[src/rtl/stc_frame_scheduler_pkg.sv]
// Shared definitions for the STC frame scheduler.
// Holds the FSM state encoding and the default frame geometry.
// Default output samples per frame = pilot-frame samples / decimation ratio.
package stc_frame_scheduler_pkg;

    typedef enum logic [1:0] {
        ST_IDLE  = 2'd0,
        ST_START = 2'd1,
        ST_RUN   = 2'd2,
        ST_FLUSH = 2'd3
    } state_t;

    localparam int PILOT_SAMPLES_PER_FRAME = 6400;
    localparam int DECIM_RATIO             = 2;
    localparam int DEF_FRAME_OUTPUTS       = PILOT_SAMPLES_PER_FRAME / DECIM_RATIO;
    localparam int DEF_FLUSH_CLKS          = 8;
    localparam int DEF_TIMEOUT_CLKS        = 1024;
    localparam int DEF_CNT_WIDTH           = 16;
    localparam int FRAME_CNT_W             = 16;

endpackage

[src/rtl/stc_frame_scheduler_if.sv]
// Signal bundle between the frame scheduler and its surroundings.
// master: drives clkEn, enable, clearErrors and the event inputs;
//         observes the scheduler outputs.
// slave : the scheduler itself.
interface stc_frame_scheduler_if
    import stc_frame_scheduler_pkg::*;
#(
    parameter int CNT_WIDTH = DEF_CNT_WIDTH
);
    logic                   clkEn;
    logic                   enable;
    logic                   clearErrors;
    logic                   startOfFrame;
    logic                   estimatesDone;
    logic                   sampleStrobe;
    logic                   bufferFull;
    logic                   trellisStart;
    logic                   lastSampleReset;
    logic                   frameActive;
    logic [FRAME_CNT_W-1:0] frameCount;
    logic [CNT_WIDTH-1:0]   sampleIndex;
    logic                   stallErr;
    logic                   sofOverrun;
    logic                   overflowErr;

    modport master (
        output clkEn, enable, clearErrors, startOfFrame, estimatesDone,
               sampleStrobe, bufferFull,
        input  trellisStart, lastSampleReset, frameActive, frameCount,
               sampleIndex, stallErr, sofOverrun, overflowErr
    );

    modport slave (
        input  clkEn, enable, clearErrors, startOfFrame, estimatesDone,
               sampleStrobe, bufferFull,
        output trellisStart, lastSampleReset, frameActive, frameCount,
               sampleIndex, stallErr, sofOverrun, overflowErr
    );
endinterface

[src/rtl/stc_frame_scheduler_event_latch.sv]
// Set-priority pending-event latch.
// Ports: clk, reset (async, active-high), en_i (clock enable),
//        set_i (event), clr_i (consume), pend_o (latched event).
// A set arriving in the same enabled cycle as a clear keeps the latch set.
module stc_frame_scheduler_event_latch (
    input  logic clk,
    input  logic reset,
    input  logic en_i,
    input  logic set_i,
    input  logic clr_i,
    output logic pend_o
);
    logic pend_q;
    logic pend_d;

    always_comb begin
        pend_d = set_i | (pend_q & ~clr_i);
    end

    always_ff @(posedge clk or posedge reset) begin
        if (reset) begin
            pend_q <= 1'b0;
        end else if (en_i) begin
            pend_q <= pend_d;
        end
    end

    assign pend_o = pend_q;
endmodule

[src/rtl/stc_frame_scheduler.sv]
// Per-frame controller for the STC frame-alignment buffer and trellis.
// Pairs start-of-frame with estimate completion, issues one trellisStart per
// frame, counts output samples, issues lastSampleReset at frame end/abort,
// and keeps sticky stall / SOF-overrun / overflow flags.
// Ports: clk, reset (async, active-high), bus (slave modport: clkEn, enable,
//        clearErrors, event inputs in; pulses, counters, sticky flags out).
module stc_frame_scheduler
    import stc_frame_scheduler_pkg::*;
#(
    parameter int FRAME_OUTPUTS = DEF_FRAME_OUTPUTS,
    parameter int FLUSH_CLKS    = DEF_FLUSH_CLKS,
    parameter int TIMEOUT_CLKS  = DEF_TIMEOUT_CLKS,
    parameter int CNT_WIDTH     = DEF_CNT_WIDTH
) (
    input  logic                  clk,
    input  logic                  reset,
    stc_frame_scheduler_if.slave  bus
);
    state_t                 state_q, state_d;
    logic [CNT_WIDTH-1:0]   remaining_q, remaining_d;
    logic [CNT_WIDTH-1:0]   sampleIndex_q, sampleIndex_d;
    // Shared by the RUN stall timeout and the FLUSH hold count.
    logic [CNT_WIDTH-1:0]   timer_q, timer_d;
    logic [FRAME_CNT_W-1:0] frameCount_q, frameCount_d;
    logic trellisStart_q, trellisStart_d;
    logic lastSampleReset_q, lastSampleReset_d;
    logic frameActive_q, frameActive_d;
    logic stallErr_q, stallErr_d;
    logic sofOverrun_q, sofOverrun_d;
    logic overflowErr_q, overflowErr_d;

    logic sofSet, estSet, latchClr, sofPend, estPend;
    logic stallEvt, sofOverrunEvt;

    // Events are ignored while disabled; latches are consumed in START.
    assign sofSet   = bus.startOfFrame  & bus.enable;
    assign estSet   = bus.estimatesDone & bus.enable;
    assign latchClr = (state_q == ST_START) | ~bus.enable;
    assign sofOverrunEvt = sofSet & sofPend & ~latchClr;

    stc_frame_scheduler_event_latch u_sof_latch (
        .clk    (clk),
        .reset  (reset),
        .en_i   (bus.clkEn),
        .set_i  (sofSet),
        .clr_i  (latchClr),
        .pend_o (sofPend)
    );

    stc_frame_scheduler_event_latch u_est_latch (
        .clk    (clk),
        .reset  (reset),
        .en_i   (bus.clkEn),
        .set_i  (estSet),
        .clr_i  (latchClr),
        .pend_o (estPend)
    );

    always_comb begin
        state_d           = state_q;
        remaining_d       = remaining_q;
        sampleIndex_d     = sampleIndex_q;
        timer_d           = timer_q;
        frameCount_d      = frameCount_q;
        trellisStart_d    = 1'b0;
        lastSampleReset_d = 1'b0;
        stallEvt          = 1'b0;

        if (!bus.enable) begin
            state_d = ST_IDLE;
            if (state_q == ST_RUN) lastSampleReset_d = 1'b1;
        end else begin
            case (state_q)
                ST_IDLE: begin
                    // Both events count whether latched or arriving now.
                    if ((sofPend | sofSet) && (estPend | estSet)) state_d = ST_START;
                end
                ST_START: begin
                    trellisStart_d = 1'b1;
                    remaining_d    = CNT_WIDTH'(FRAME_OUTPUTS - 1);
                    sampleIndex_d  = '0;
                    timer_d        = '0;
                    state_d        = ST_RUN;
                end
                ST_RUN: begin
                    if (bus.sampleStrobe) begin
                        timer_d = '0;
                        if (remaining_q == '0) begin
                            lastSampleReset_d = 1'b1;
                            frameCount_d      = frameCount_q + 1'b1;
                            state_d           = ST_FLUSH;
                        end else begin
                            sampleIndex_d = sampleIndex_q + 1'b1;
                            remaining_d   = remaining_q - 1'b1;
                        end
                    end else if (timer_q == CNT_WIDTH'(TIMEOUT_CLKS - 1)) begin
                        stallEvt          = 1'b1;
                        lastSampleReset_d = 1'b1;
                        state_d           = ST_IDLE;
                    end else begin
                        timer_d = timer_q + 1'b1;
                    end
                end
                ST_FLUSH: begin
                    if (timer_q == CNT_WIDTH'(FLUSH_CLKS - 1)) state_d = ST_IDLE;
                    else timer_d = timer_q + 1'b1;
                end
                default: state_d = ST_IDLE;
            endcase
        end

        frameActive_d = (state_d == ST_START) || (state_d == ST_RUN);

        // New error beats a simultaneous clear.
        stallErr_d    = stallEvt       | (stallErr_q    & ~bus.clearErrors);
        sofOverrun_d  = sofOverrunEvt  | (sofOverrun_q  & ~bus.clearErrors);
        overflowErr_d = bus.bufferFull | (overflowErr_q & ~bus.clearErrors);
    end

    always_ff @(posedge clk or posedge reset) begin
        if (reset) begin
            state_q           <= ST_IDLE;
            remaining_q       <= '0;
            sampleIndex_q     <= '0;
            timer_q           <= '0;
            frameCount_q      <= '0;
            trellisStart_q    <= 1'b0;
            lastSampleReset_q <= 1'b0;
            frameActive_q     <= 1'b0;
            stallErr_q        <= 1'b0;
            sofOverrun_q      <= 1'b0;
            overflowErr_q     <= 1'b0;
        end else if (bus.clkEn) begin
            state_q           <= state_d;
            remaining_q       <= remaining_d;
            sampleIndex_q     <= sampleIndex_d;
            timer_q           <= timer_d;
            frameCount_q      <= frameCount_d;
            trellisStart_q    <= trellisStart_d;
            lastSampleReset_q <= lastSampleReset_d;
            frameActive_q     <= frameActive_d;
            stallErr_q        <= stallErr_d;
            sofOverrun_q      <= sofOverrun_d;
            overflowErr_q     <= overflowErr_d;
        end
    end

    assign bus.trellisStart    = trellisStart_q;
    assign bus.lastSampleReset = lastSampleReset_q;
    assign bus.frameActive     = frameActive_q;
    assign bus.frameCount      = frameCount_q;
    assign bus.sampleIndex     = sampleIndex_q;
    assign bus.stallErr        = stallErr_q;
    assign bus.sofOverrun      = sofOverrun_q;
    assign bus.overflowErr     = overflowErr_q;
endmodule

[src/flat_wrapper.sv]
// flat-port wrapper written by rule: the top's interface ports become plain ports
module stc_frame_scheduler_flat import stc_frame_scheduler_pkg::*;
#(
    parameter int FRAME_OUTPUTS = DEF_FRAME_OUTPUTS,
    parameter int FLUSH_CLKS    = DEF_FLUSH_CLKS,
    parameter int TIMEOUT_CLKS  = DEF_TIMEOUT_CLKS,
    parameter int CNT_WIDTH     = DEF_CNT_WIDTH
)
  (clk, reset, bus_clkEn, bus_enable, bus_clearErrors, bus_startOfFrame, bus_estimatesDone, bus_sampleStrobe, bus_bufferFull, bus_trellisStart, bus_lastSampleReset, bus_frameActive, bus_frameCount, bus_sampleIndex, bus_stallErr, bus_sofOverrun, bus_overflowErr);
  stc_frame_scheduler_if #(.CNT_WIDTH(CNT_WIDTH)) bus_i ();
  input  logic clk;
  input  logic reset;
  input wire logic [$bits(bus_i.clkEn)-1:0] bus_clkEn;
  input wire logic [$bits(bus_i.enable)-1:0] bus_enable;
  input wire logic [$bits(bus_i.clearErrors)-1:0] bus_clearErrors;
  input wire logic [$bits(bus_i.startOfFrame)-1:0] bus_startOfFrame;
  input wire logic [$bits(bus_i.estimatesDone)-1:0] bus_estimatesDone;
  input wire logic [$bits(bus_i.sampleStrobe)-1:0] bus_sampleStrobe;
  input wire logic [$bits(bus_i.bufferFull)-1:0] bus_bufferFull;
  output wire logic [$bits(bus_i.trellisStart)-1:0] bus_trellisStart;
  output wire logic [$bits(bus_i.lastSampleReset)-1:0] bus_lastSampleReset;
  output wire logic [$bits(bus_i.frameActive)-1:0] bus_frameActive;
  output wire logic [$bits(bus_i.frameCount)-1:0] bus_frameCount;
  output wire logic [$bits(bus_i.sampleIndex)-1:0] bus_sampleIndex;
  output wire logic [$bits(bus_i.stallErr)-1:0] bus_stallErr;
  output wire logic [$bits(bus_i.sofOverrun)-1:0] bus_sofOverrun;
  output wire logic [$bits(bus_i.overflowErr)-1:0] bus_overflowErr;
  assign bus_i.clkEn = bus_clkEn;
  assign bus_i.enable = bus_enable;
  assign bus_i.clearErrors = bus_clearErrors;
  assign bus_i.startOfFrame = bus_startOfFrame;
  assign bus_i.estimatesDone = bus_estimatesDone;
  assign bus_i.sampleStrobe = bus_sampleStrobe;
  assign bus_i.bufferFull = bus_bufferFull;
  assign bus_trellisStart = bus_i.trellisStart;
  assign bus_lastSampleReset = bus_i.lastSampleReset;
  assign bus_frameActive = bus_i.frameActive;
  assign bus_frameCount = bus_i.frameCount;
  assign bus_sampleIndex = bus_i.sampleIndex;
  assign bus_stallErr = bus_i.stallErr;
  assign bus_sofOverrun = bus_i.sofOverrun;
  assign bus_overflowErr = bus_i.overflowErr;
  stc_frame_scheduler #(.FRAME_OUTPUTS(FRAME_OUTPUTS), .FLUSH_CLKS(FLUSH_CLKS), .TIMEOUT_CLKS(TIMEOUT_CLKS), .CNT_WIDTH(CNT_WIDTH)) u_core (.clk(clk), .reset(reset), .bus(bus_i));
endmodule
[config.mk]
export PLATFORM = asap7
export DESIGN_NAME = stc_frame_scheduler_flat
export DESIGN_NICKNAME = d
export VERILOG_FILES = /design/src/rtl/stc_frame_scheduler_pkg.sv /design/src/rtl/stc_frame_scheduler_if.sv /design/src/rtl/stc_frame_scheduler_event_latch.sv /design/src/rtl/stc_frame_scheduler.sv /design/src/flat_wrapper.sv
export SDC_FILE = /design/constraint.sdc
export NUM_CORES = 1
export LEC_CHECK = 0
export BUFFER_PORTS_ARGS = -buffer_cell BUFx4_ASAP7_75t_R
export CAP_MARGIN = 25
export CELL_PAD_IN_SITES_DETAIL_PLACEMENT = 0
export CELL_PAD_IN_SITES_GLOBAL_PLACEMENT = 1
export CORE_ASPECT_RATIO = 2
export CORE_MARGIN = 1
export CORE_UTILIZATION = 52
export CORNER = BC
export CTS_CLUSTER_SIZE = 20
export DETAILED_ROUTE_END_ITERATION = 10
export PLACE_DENSITY_LB_ADDON = 0.1
export SETUP_SLACK_MARGIN = 50.0
export SLEW_MARGIN = 40
export SYNTH_ARGS = -nofsm -noshare
export SYNTH_HDL_FRONTEND = slang
export SYNTH_SLANG_ARGS = --single-unit
[constraint.sdc]
# times in ps, capacitances in fF
create_clock -name clk -period 480 [get_ports clk]
set_input_delay 72 -clock clk [delete_from_list [all_inputs] [get_ports clk]]
set_output_delay 72 -clock clk [all_outputs]
set_load 1 [all_outputs]
==> results of run 1 <==
==> metrics by stage <==
stage / total power, mW / cells / instance area, um2 / utilization [%] / hold slack [ps]
after floorplan: 0.4181 / 519 / 64.85 / - / 37.44
after global placement: 0.4543 / 660 / 71.46 / 61.63 / 38.75
after detailed placement: 0.4581 / 662 / 72.11 / 62.20 / 39.18
after CTS: 0.6022 / 676 / 73.61 / 63.49 / 38.94
after global routing: 0.6205 / 676 / 73.61 / 63.49 / 38.15
final: 0.5998 / 676 / 73.61 / 63.49 / 39.21
==> metal layers <==
layer  up-vias  GRT usage [%]
M1        1681              -
M2        2478          15.53
M3         219          22.12
M4          45          1.512
M5           0          3.117
M6           0              0
M7           -              0
==> state kept, by name, summed over array words and instances, names as in the netlist <==
register                    count
u_core.bus.frameActive          1
u_core.bus.sofOverrun           1
u_core.bus.frameCount          16
u_core.state_q                  2
u_core.bus.stallErr             1
u_core.remaining_q             16
u_core.bus.overflowErr          1
u_core.u_sof_latch.pend_o       1
u_core.bus.lastSampleReset      1
u_core.bus.sampleIndex         16
u_core.bus.trellisStart         1
u_core.u_est_latch.pend_o       1
u_core.timer_q                 16
==> path summary, 6_finish.rpt <==
kind | cells after the start | to | start | slack [ps]
setup / recovery | 7 | u_core.remaining_q[3] | u_core.state_q[0] | 178
setup reg to reg | 7 | u_core.remaining_q[3] | u_core.state_q[0] | 178
min in group clk | 1 | u_core.bus.trellisStart | u_core.bus.trellisStart | 39
hold / removal | 2 | u_core.bus.frameCount[6] | reset | 39
max in group asynchronous | 4 | u_core.bus.sampleIndex[14] | reset | 373
hold reg to reg | 1 | u_core.bus.trellisStart | u_core.bus.trellisStart | 39
==> Yosys cell counts <==
library cell	n
AND2x2	12
AND2x4	2
AND3x1	16
AND4x1	14
AND5x1	3
AO21x1	51
AO221x1	3
AO22x1	1
AO32x1	14
AOI21x1	10
AOI22x1	1
BUFx2	10
BUFx3	7
BUFx4f	1
DFFASRHQNx1	74
INVx1	71
NAND2x1	26
NAND2x2	1
NAND3x1	2
NOR2x1	17
NOR3x1	3
OA211x2	1
OA21x2	17
OAI21x1	19
OAI22x1	4
OR2x2	12
OR2x6	1
OR3x1	22
OR4x1	10
OR5x1	6
TIEHIx1	1
XNOR2x1	2
XNOR2x2	12
==> cell families (layout without fill, tap and decap cells) <==
logic type	count (synthesis)	after routing
AO/OA/AOI/OAI	121	121
flip-flops	74	74
other	1	74
AND/OR/NAND/NOR	147	147
buffers and inverters	89	134
XOR/XNOR	14	14
==> layout make-up <==
| cell class | count | area, um2 |
|---|---|---|
| tie cells | 74 | 3.237 |
| inverters | 71 | 3.135 |
| multi-input cells | 282 | 29.00 |
| well taps | 112 | 3.266 |
| flip-flops and latches | 74 | 28.05 |
| clock buffers | 12 | 1.341 |
| repair buffers | 49 | 5.424 |
| fillers | 687 | 42.33 |
| clock inverters | 2 | 0.1604 |
==> where the power goes <==
part	internal (mW)	leakage (nW)	switching (mW)
clock	0.0684	1.15	0.0778
combinational	0.0904	27.8	0.0759
sequential	0.229	8.07	0.0581
total	0.388	37.0	0.212
==> results.toml, run 1 <==
[logic_synthesis]
synth_area_um2 = 61.66
synth-xor-area-share_pct = 3.689
ys_seq_elements = 74
syn_avg_cell_area_um2 = 0.1382
yosysWarningCount = 1
ys_seq_area_share_pct = 45.50
synth_simple_gate_area_share_pct = 22.87
ys_types = 33
synth_top_area_share_pct = 45.50
synth_fa_ha_area_share_pct = 0
ys_top_cells_by_area = "DFFASRHQNx1 (45%), AO21x1 (7.2%), INVx1 (5.0%)"
synth_comb_area_leader = "simple AND/OR/NAND/NOR gates"
synthCells = 446
synth_compound_area_share_pct = 20.48
synth_area_leader_cell = "DFFASRHQNx1"

[worst_setup_path]
slowest_stage = "DFFASRHQNx1"
cp_top_family = "simple AND/OR/NAND/NOR gates"
arrival_ps = 335
worstPathCellList = "INVx1 -> OR4x1 -> AO21x1 -> BUFx3 -> NAND2x1 -> OA21x2 -> OA21x2"
cp-end-kind = "flip-flop"
cp_slowest_stage_delay_ps = 65
critPathLaunchType = "flip-flop"
critPathBufInv = 2
critical_path_class = "reg2reg"
cpMostUsedCell = "OA21x2"
critical_path_required_ps = 513
critPathMaxFanout = 23

[timing]
clock-skew-final_ps = 3.078
tightestPinTransition_ps = 107.7
max-slew-margin-rel_pct = 66.35
slew_viol_final = 0
clock.fmax_mhz = 3309
tns_ps = 0
period_needed_ps = 302.2
rsz0062_at_grt = "no"
worst_slack_ps = 177.8
finalHoldViolations = 0
finalSetupViolCount = 0
post-route-period-util_pct = 62.95

[detailed_routing]
drtIter0Drc = 52
via_count = 4423
wl_per_cell_um = 1.793
vias_per_cell = 6.543
drcViolationCount = 0
top_layer = "M5"
wl_mm = 1.212
dr_wl_m4_um = 61
m2Wirelength_um = 375
ant_nets = 0
wl_m3_um = 732
dr.pass1.iters = 4

[finish]
layout.nets = 570
drive_gt1_share_pct = 21.63
diodes = 0
syn_to_final_growth_pct = 19.39
final_cell_mix = "DFFASRHQNx1 (74), TIEHIx1 (74), INVx1 (70), BUFx4 (55), AO21x1 (51)"

[clock_network]
htreeDepth = 3
post-cts-setup-buffers = 0
tritoncts = "built"
holdBufCountCts = 0
cts_resized = 0
cts.sinks = 74
clk_pin_slew_ps = 17
numCtsBuffers = 9
cts-root-buf = "BUFx4"
clock_latency_ps = 47
clockBufferDepth = 2

[floorplanning]
io_pins = 47
die_w_um = 9.699
die_y_um = 17.40
core_um2 = 115.9
num_rows = 56
dieArea_um2 = 168.7
start_util_pct = 53.18

[power_and_ir_drop]
powerDensity_mw_per_mm2 = 8148
vdd.ir_drop.worst_mv = 2.843
p_leak_nw = 36.99

[global_route]
grt_start_max_net_pins = 33
grt_usage_pct = 8.827
grt_pass1_vias = 4197
grt_pass1_wl_mm = 1.957
grt_overflow = 0

[min_path]
hold_path.class = "in2async"

[outcome]
status = "completed"

[place]
post-place-ws_ps = 164.2
port_buffers = 46
hpwlAfterDp_um = 933
place_congestion = 0.5565

[flow_run]
cap_violations = 0
Power figures use the tool's default switching activity.
==> run 2: changes to the inputs <==
- CORE_UTILIZATION: 52 -> 48
- clock period: 480 -> 290 ps (I/O delays scaled with it)
==> results.toml, run 2 (synthesis results as in run 1) <==
[outcome]
status = "completed"

[global_route]
grt_start_max_net_pins = 29
grt_overflow = 0
grt_usage_pct = 8.102
grt_pass1_vias = 4122
grt_pass1_wl_mm = 1.904

[clock_network]
cts.sinks = 74
cts-root-buf = "BUFx4"
clock_latency_ps = 48
htreeDepth = 3
numCtsBuffers = 9
tritoncts = "built"
clockBufferDepth = 2
holdBufCountCts = 0
clk_pin_slew_ps = 19

[worst_setup_path]
arrival_ps = 276
setup.worst_path.start = "u_core.timer_q[2]"
worstPathCellList = "OR4x1 -> OR5x1 -> OR4x1 -> AO21x1 -> AO32x1"
cp-end-kind = "flip-flop"
cpMostUsedCell = "OR4x1"
r2r_start = "u_core.timer_q[2]"
critPathMaxFanout = 7
rr_worst_depth = 5
setup.worst_path.end = "u_core.timer_q[15]"
reg2reg_to = "u_core.timer_q[15]"
critPathLaunchType = "flip-flop"
critical_path_required_ps = 332
cp_slowest_stage_delay_ps = 58
slowest_stage = "DFFASRHQNx1"
critical_path_class = "reg2reg"
r2r_slack_ps = 57

[finish]
post-route-util_pct = 59.77
nFillCells = 742
final_cell_mix = "DFFASRHQNx1 (74), TIEHIx1 (74), INVx1 (69), BUFx4 (55), AO21x1 (51)"
diodes = 0
drive_gt1_share_pct = 25.81
fin_cells = 707
seq_area_um2 = 28.05
layout.nets = 593
syn_to_final_growth_pct = 22.58
multiInputGateArea_um2 = 29.10

[floorplanning]
die_y_um = 18.03
die_w_um = 10.01
core_um2 = 126.5
num_rows = 59
start_util_pct = 48.76
io_pins = 47
dieArea_um2 = 180.5

[detailed_routing]
vias_per_cell = 6.378
ant_nets = 0
wl_m3_um = 582
wl_per_cell_um = 1.636
drtIter0Drc = 94
via_count = 4509
dr_wl_m4_um = 80
dr.pass1.iters = 3
m2Wirelength_um = 465
drcViolationCount = 0
wl_mm = 1.157

[flow_run]
cap_violations = 0

[timing]
tns_ps = 0
post-route-period-util_pct = 80.50
hold_slack_ps = 10.49
finalSetupViolCount = 0
clock.fmax_mhz = 4283
period_needed_ps = 233.5
max-slew-margin-rel_pct = 70.68
finalHoldViolations = 0
slew_viol_final = 0
tightestPinTransition_ps = 93.82
clock-skew-final_ps = 3.414
rsz0062_at_grt = "no"

[power_and_ir_drop]
powerDensity_mw_per_mm2 = 13740
vdd.ir_drop.worst_mv = 3.313
p_leak_nw = 39.21

[place]
port_buffers = 46
hpwlAfterDp_um = 831.1
placed_cells = 677
place_congestion = 0.5241

[min_path]
hold_path.class = "in2reg"
## run 2: worst min-delay path by stage
stage	startpoint	end	slack (ps)	cells past startpoint
2_1_floorplan	u_core.bus.lastSampleReset	u_core.bus.lastSampleReset	37	1
3_3_place_gp	u_core.bus.lastSampleReset	u_core.bus.lastSampleReset	39	1
3_5_place_dp	u_core.bus.lastSampleReset	u_core.bus.lastSampleReset	39	1
4_1_cts	bus_clkEn	u_core.bus.trellisStart	9	2
5_1_grt	bus_clkEn	u_core.bus.lastSampleReset	8	2
6_report	bus_clkEn	u_core.bus.lastSampleReset	10	2
## run 2: critical path: cells and delay by family (launching register included)
kind,cells,cell delay [ps]
flip-flops,1,58
AO/OA/AOI/OAI,2,38
AND/OR/NAND/NOR,3,130
## run 2: metal layers
metal  share of wire (%)  global-route usage (%)
M3                    50                   16.09
M2                    40                   19.10
M4                   6.9                   2.066
M5                   2.4                   2.526
M7                     0                       0
M6                     0                       0
## run 2: cell type report
class                           count  share of cell area [%]
Multi-Input combinational cell    282                   38.50
Clock inverter                      6                  0.6559
Tie cell                           74                   4.282
Tap cell                          118                   4.552
Sequential cell                    74                   37.11
Timing Repair Buffer               72                   9.298
Inverter                           71                   4.147
Clock buffer                       10                   1.447
## run 2: what timing repair did
item / CTS / global route
pin swaps: 0 / 1
endpoints found under the setup margin: 17 / 17
setup buffers: 4 / 10
resized for setup: 2 / 3
## run 2: power by group
| part | switching, mW | internal [mW] | total (mW) | leakage, nW |
|---|---|---|---|---|
| sequential | 0.0641 | 0.379 | 0.443 | 8.07 |
| combinational | 0.164 | 0.183 | 0.347 | 29.9 |
| clock | 0.146 | 0.102 | 0.248 | 1.20 |
## run 2: through the flow
stage	worst slack, ps	area (um2)	power (mW)
2_1_floorplan	52.79	64.85	0.6919
3_5_place_dp	36.26	72.65	0.7670
5_1_grt	50.51	75.58	1.075
4_1_cts	50.50	74.66	1.026
6_report	56.54	75.58	1.038
3_3_place_gp	37.34	72.65	0.7644
==> run 3: changes to the inputs <==
- ABC_AREA: default -> 1
- CORE_UTILIZATION: 48 -> 49
- clock period: 290 -> 220 ps (I/O delays scaled with it)
==> results.toml, run 3 <==
[logic_synthesis]
synth_common_cells = "INVx1 (76), DFFASRHQNx1 (74), NOR2x1 (52)"
synth_async_sr_flop_share_pct = 100.0
ys_seq_elements = 74
ys.flop_type = "DFFASRHQNx1"
ys_seq_area_share_pct = 41.87
syn_avg_cell_area_um2 = 0.1416
yosysWarningCount = 1
synthCells = 473
ys_top_cells_by_area = "DFFASRHQNx1 (42%), XOR2x2 (8.4%), NOR2x1 (6.8%)"
yosysMostFrequentCell = "INVx1"
synth_area_um2 = 67.00
synth_area_leader_cell = "DFFASRHQNx1"
ys_types = 29
synth_top_area_share_pct = 41.87

[finish]
layout.nets = 729
final_cell_mix = "BUFx3 (105), DFFASRHQNx1 (74), TIEHIx1 (74), INVx1 (59), BUFx4 (50)"
post-route-util_pct = 69.93
syn_to_final_growth_pct = 38.80
drive_gt1_share_pct = 42.13
diodes = 0
final_common_cell = "BUFx3"

[detailed_routing]
dr_wl_m4_um = 48
drtIter0Drc = 37
wl_m3_um = 849
dr.pass1.iters = 3
top_layer = "M5"
via_count = 4841
wl_mm = 1.346
drcViolationCount = 0
vias_per_cell = 5.736
wl_per_cell_um = 1.595
m2Wirelength_um = 414
ant_nets = 0

[clock_network]
clk_pin_slew_ps = 18
clockBufferDepth = 2
cts.sinks = 74
htreeDepth = 3
cts-root-buf = "BUFx4"
clock_latency_ps = 48
numCtsBuffers = 9
tritoncts = "built"

[timing]
finalSetupViolCount = 0
max-slew-margin-rel_pct = 73.57
worst_slack_ps = 14.63
period_needed_ps = 205.4
hold_slack_ps = 3.994
clock.fmax_mhz = 4869
tns_ps = 0
finalHoldViolations = 0
post-route-period-util_pct = 93.35
clock-skew-final_ps = 4.225
tightestPinTransition_ps = 84.58
slew_viol_final = 0
rsz0062_at_grt = "yes"

[global_route]
grt_pass1_wl_mm = 2.177
grt_usage_pct = 8.692
grt_start_max_net_pins = 31
grt_overflow = 0
grt_pass1_vias = 4750

[place]
place_congestion = 0.5348
port_buffers = 46
post-place-ws_ps = 3.107
hpwlAfterDp_um = 960.9

[floorplanning]
core_um2 = 133.0
dieArea_um2 = 190.3
start_util_pct = 50.38
die_w_um = 10.27
die_y_um = 18.54
io_pins = 47
num_rows = 60

[worst_setup_path]
r2r_start = "u_core.timer_q[3]"
rr_worst_depth = 10
cp-end-kind = "flip-flop"
critPathMaxFanout = 5
reg2reg_to = "u_core.bus.frameActive"
critical_path_required_ps = 254
critical_path_class = "reg2reg"
r2r_slack_ps = 15
critPathLaunchType = "flip-flop"
arrival_ps = 239

[power_and_ir_drop]
p_int_mw = 1.033
p_clk_share_pct = 20.8
p_switching_mw = 0.5869
powerDensity_mw_per_mm2 = 17420
pwr-share-seq_pct = 37.3
swShare_pct = 36.24
vdd.ir_drop.worst_mv = 5.325
pwr-share-comb_pct = 41.9
p_leak_nw = 60.93

[min_path]
hold_path.class = "in2async"

[flow_run]
cap_violations = 0

[outcome]
status = "completed"
[run 3: cell types whose count changed after synthesis, moves of 10 or more]
cell,change
AO22x1,+11
NOR2x1,+35
OR2x2,-10
AO32x1,-10
AO21x1,-18
AND4x1,-13
NAND2x1,+23
OA21x2,-11
OR3x1,-22
OAI22x1,+13
XOR2x2,+35
[run 3: cells by family after synthesis]
family | count (synthesis) | share of synthesized area, %
other | 1 | 0.06529
buffers and inverters | 91 | 6.703
AO/OA/AOI/OAI | 110 | 18.89
XOR/XNOR | 38 | 9.097
flip-flops | 74 | 41.87
AND/OR/NAND/NOR | 159 | 23.37
[run 3: repair_timing]
action | in CTS | in global routing
setup buffers | 54 | 21
hold buffers | 1 | 1
gates cloned | 3 | 3
hold endpoints to repair | 1 | 1
resized for setup | 44 | 26
pin swaps | 24 | 10
setup endpoints to repair | 78 | 89
[run 3: worst max-delay path by stage]
stage	startpoint	endpoint	slack (ps)	depth (start not counted)
after floorplan	u_core.timer_q[2]	u_core.timer_q[5]	2	9
after global routing	u_core.timer_q[3]	u_core.timer_q[5]	7	10
after detailed placement	u_core.remaining_q[14]	u_core.bus.frameCount[8]	3	9
after global placement	u_core.remaining_q[2]	u_core.bus.frameCount[6]	6	9
final	u_core.timer_q[3]	u_core.bus.frameActive	15	10
after CTS	u_core.timer_q[3]	u_core.bus.frameActive	14	10
[run 3: power groups by stage]
stage	registers [mW]	clock network, mW	logic (mW)
final	0.605	0.337	0.678
after global routing	0.610	0.353	0.707
after CTS	0.607	0.341	0.648
after detailed placement	0.625	0	0.576
after global placement	0.622	0	0.570
after floorplan	0.641	0	0.397
[run 3: cell type report]
type	count	area, um2
Timing Repair Buffer	171	16.71
Tie cell	74	3.237
Tap cell	120	3.499
Sequential cell	74	28.05
Clock inverter	4	0.3208
Fill cell	757	39.98
Clock buffer	11	1.268
Inverter	80	3.951
Timing Repair inverter	3	0.2479
Multi-Input combinational cell	307	35.71
[run 3: metrics by stage]
stage	cells	power (mW)	instance area [um2]
detailed placement	746	1.200	82.07
floorplan	546	1.038	71.11
global route	844	1.670	92.99
CTS	819	1.595	90.22
finish	844	1.619	92.99
global placement	746	1.192	82.07
[run 3: layer usage]
metal	vias up	track usage (%)
M1	1937	-
M4	39	1.583
M6	0	0
M7	-	0
M2	2706	15.32
M5	0	2.485
M3	159	22.10
[run 3: worst max-delay path, cell delays in order, from the launching register on]
cell	delay [ps]
DFFASRHQNx1	50
INVx1	14
NOR2x1	11
NAND2x1	12
NOR2x1	9
NAND2x1	13
AOI21x1	11
AOI21x1	26
BUFx3	25
AOI21x1	10
OAI21x1	9
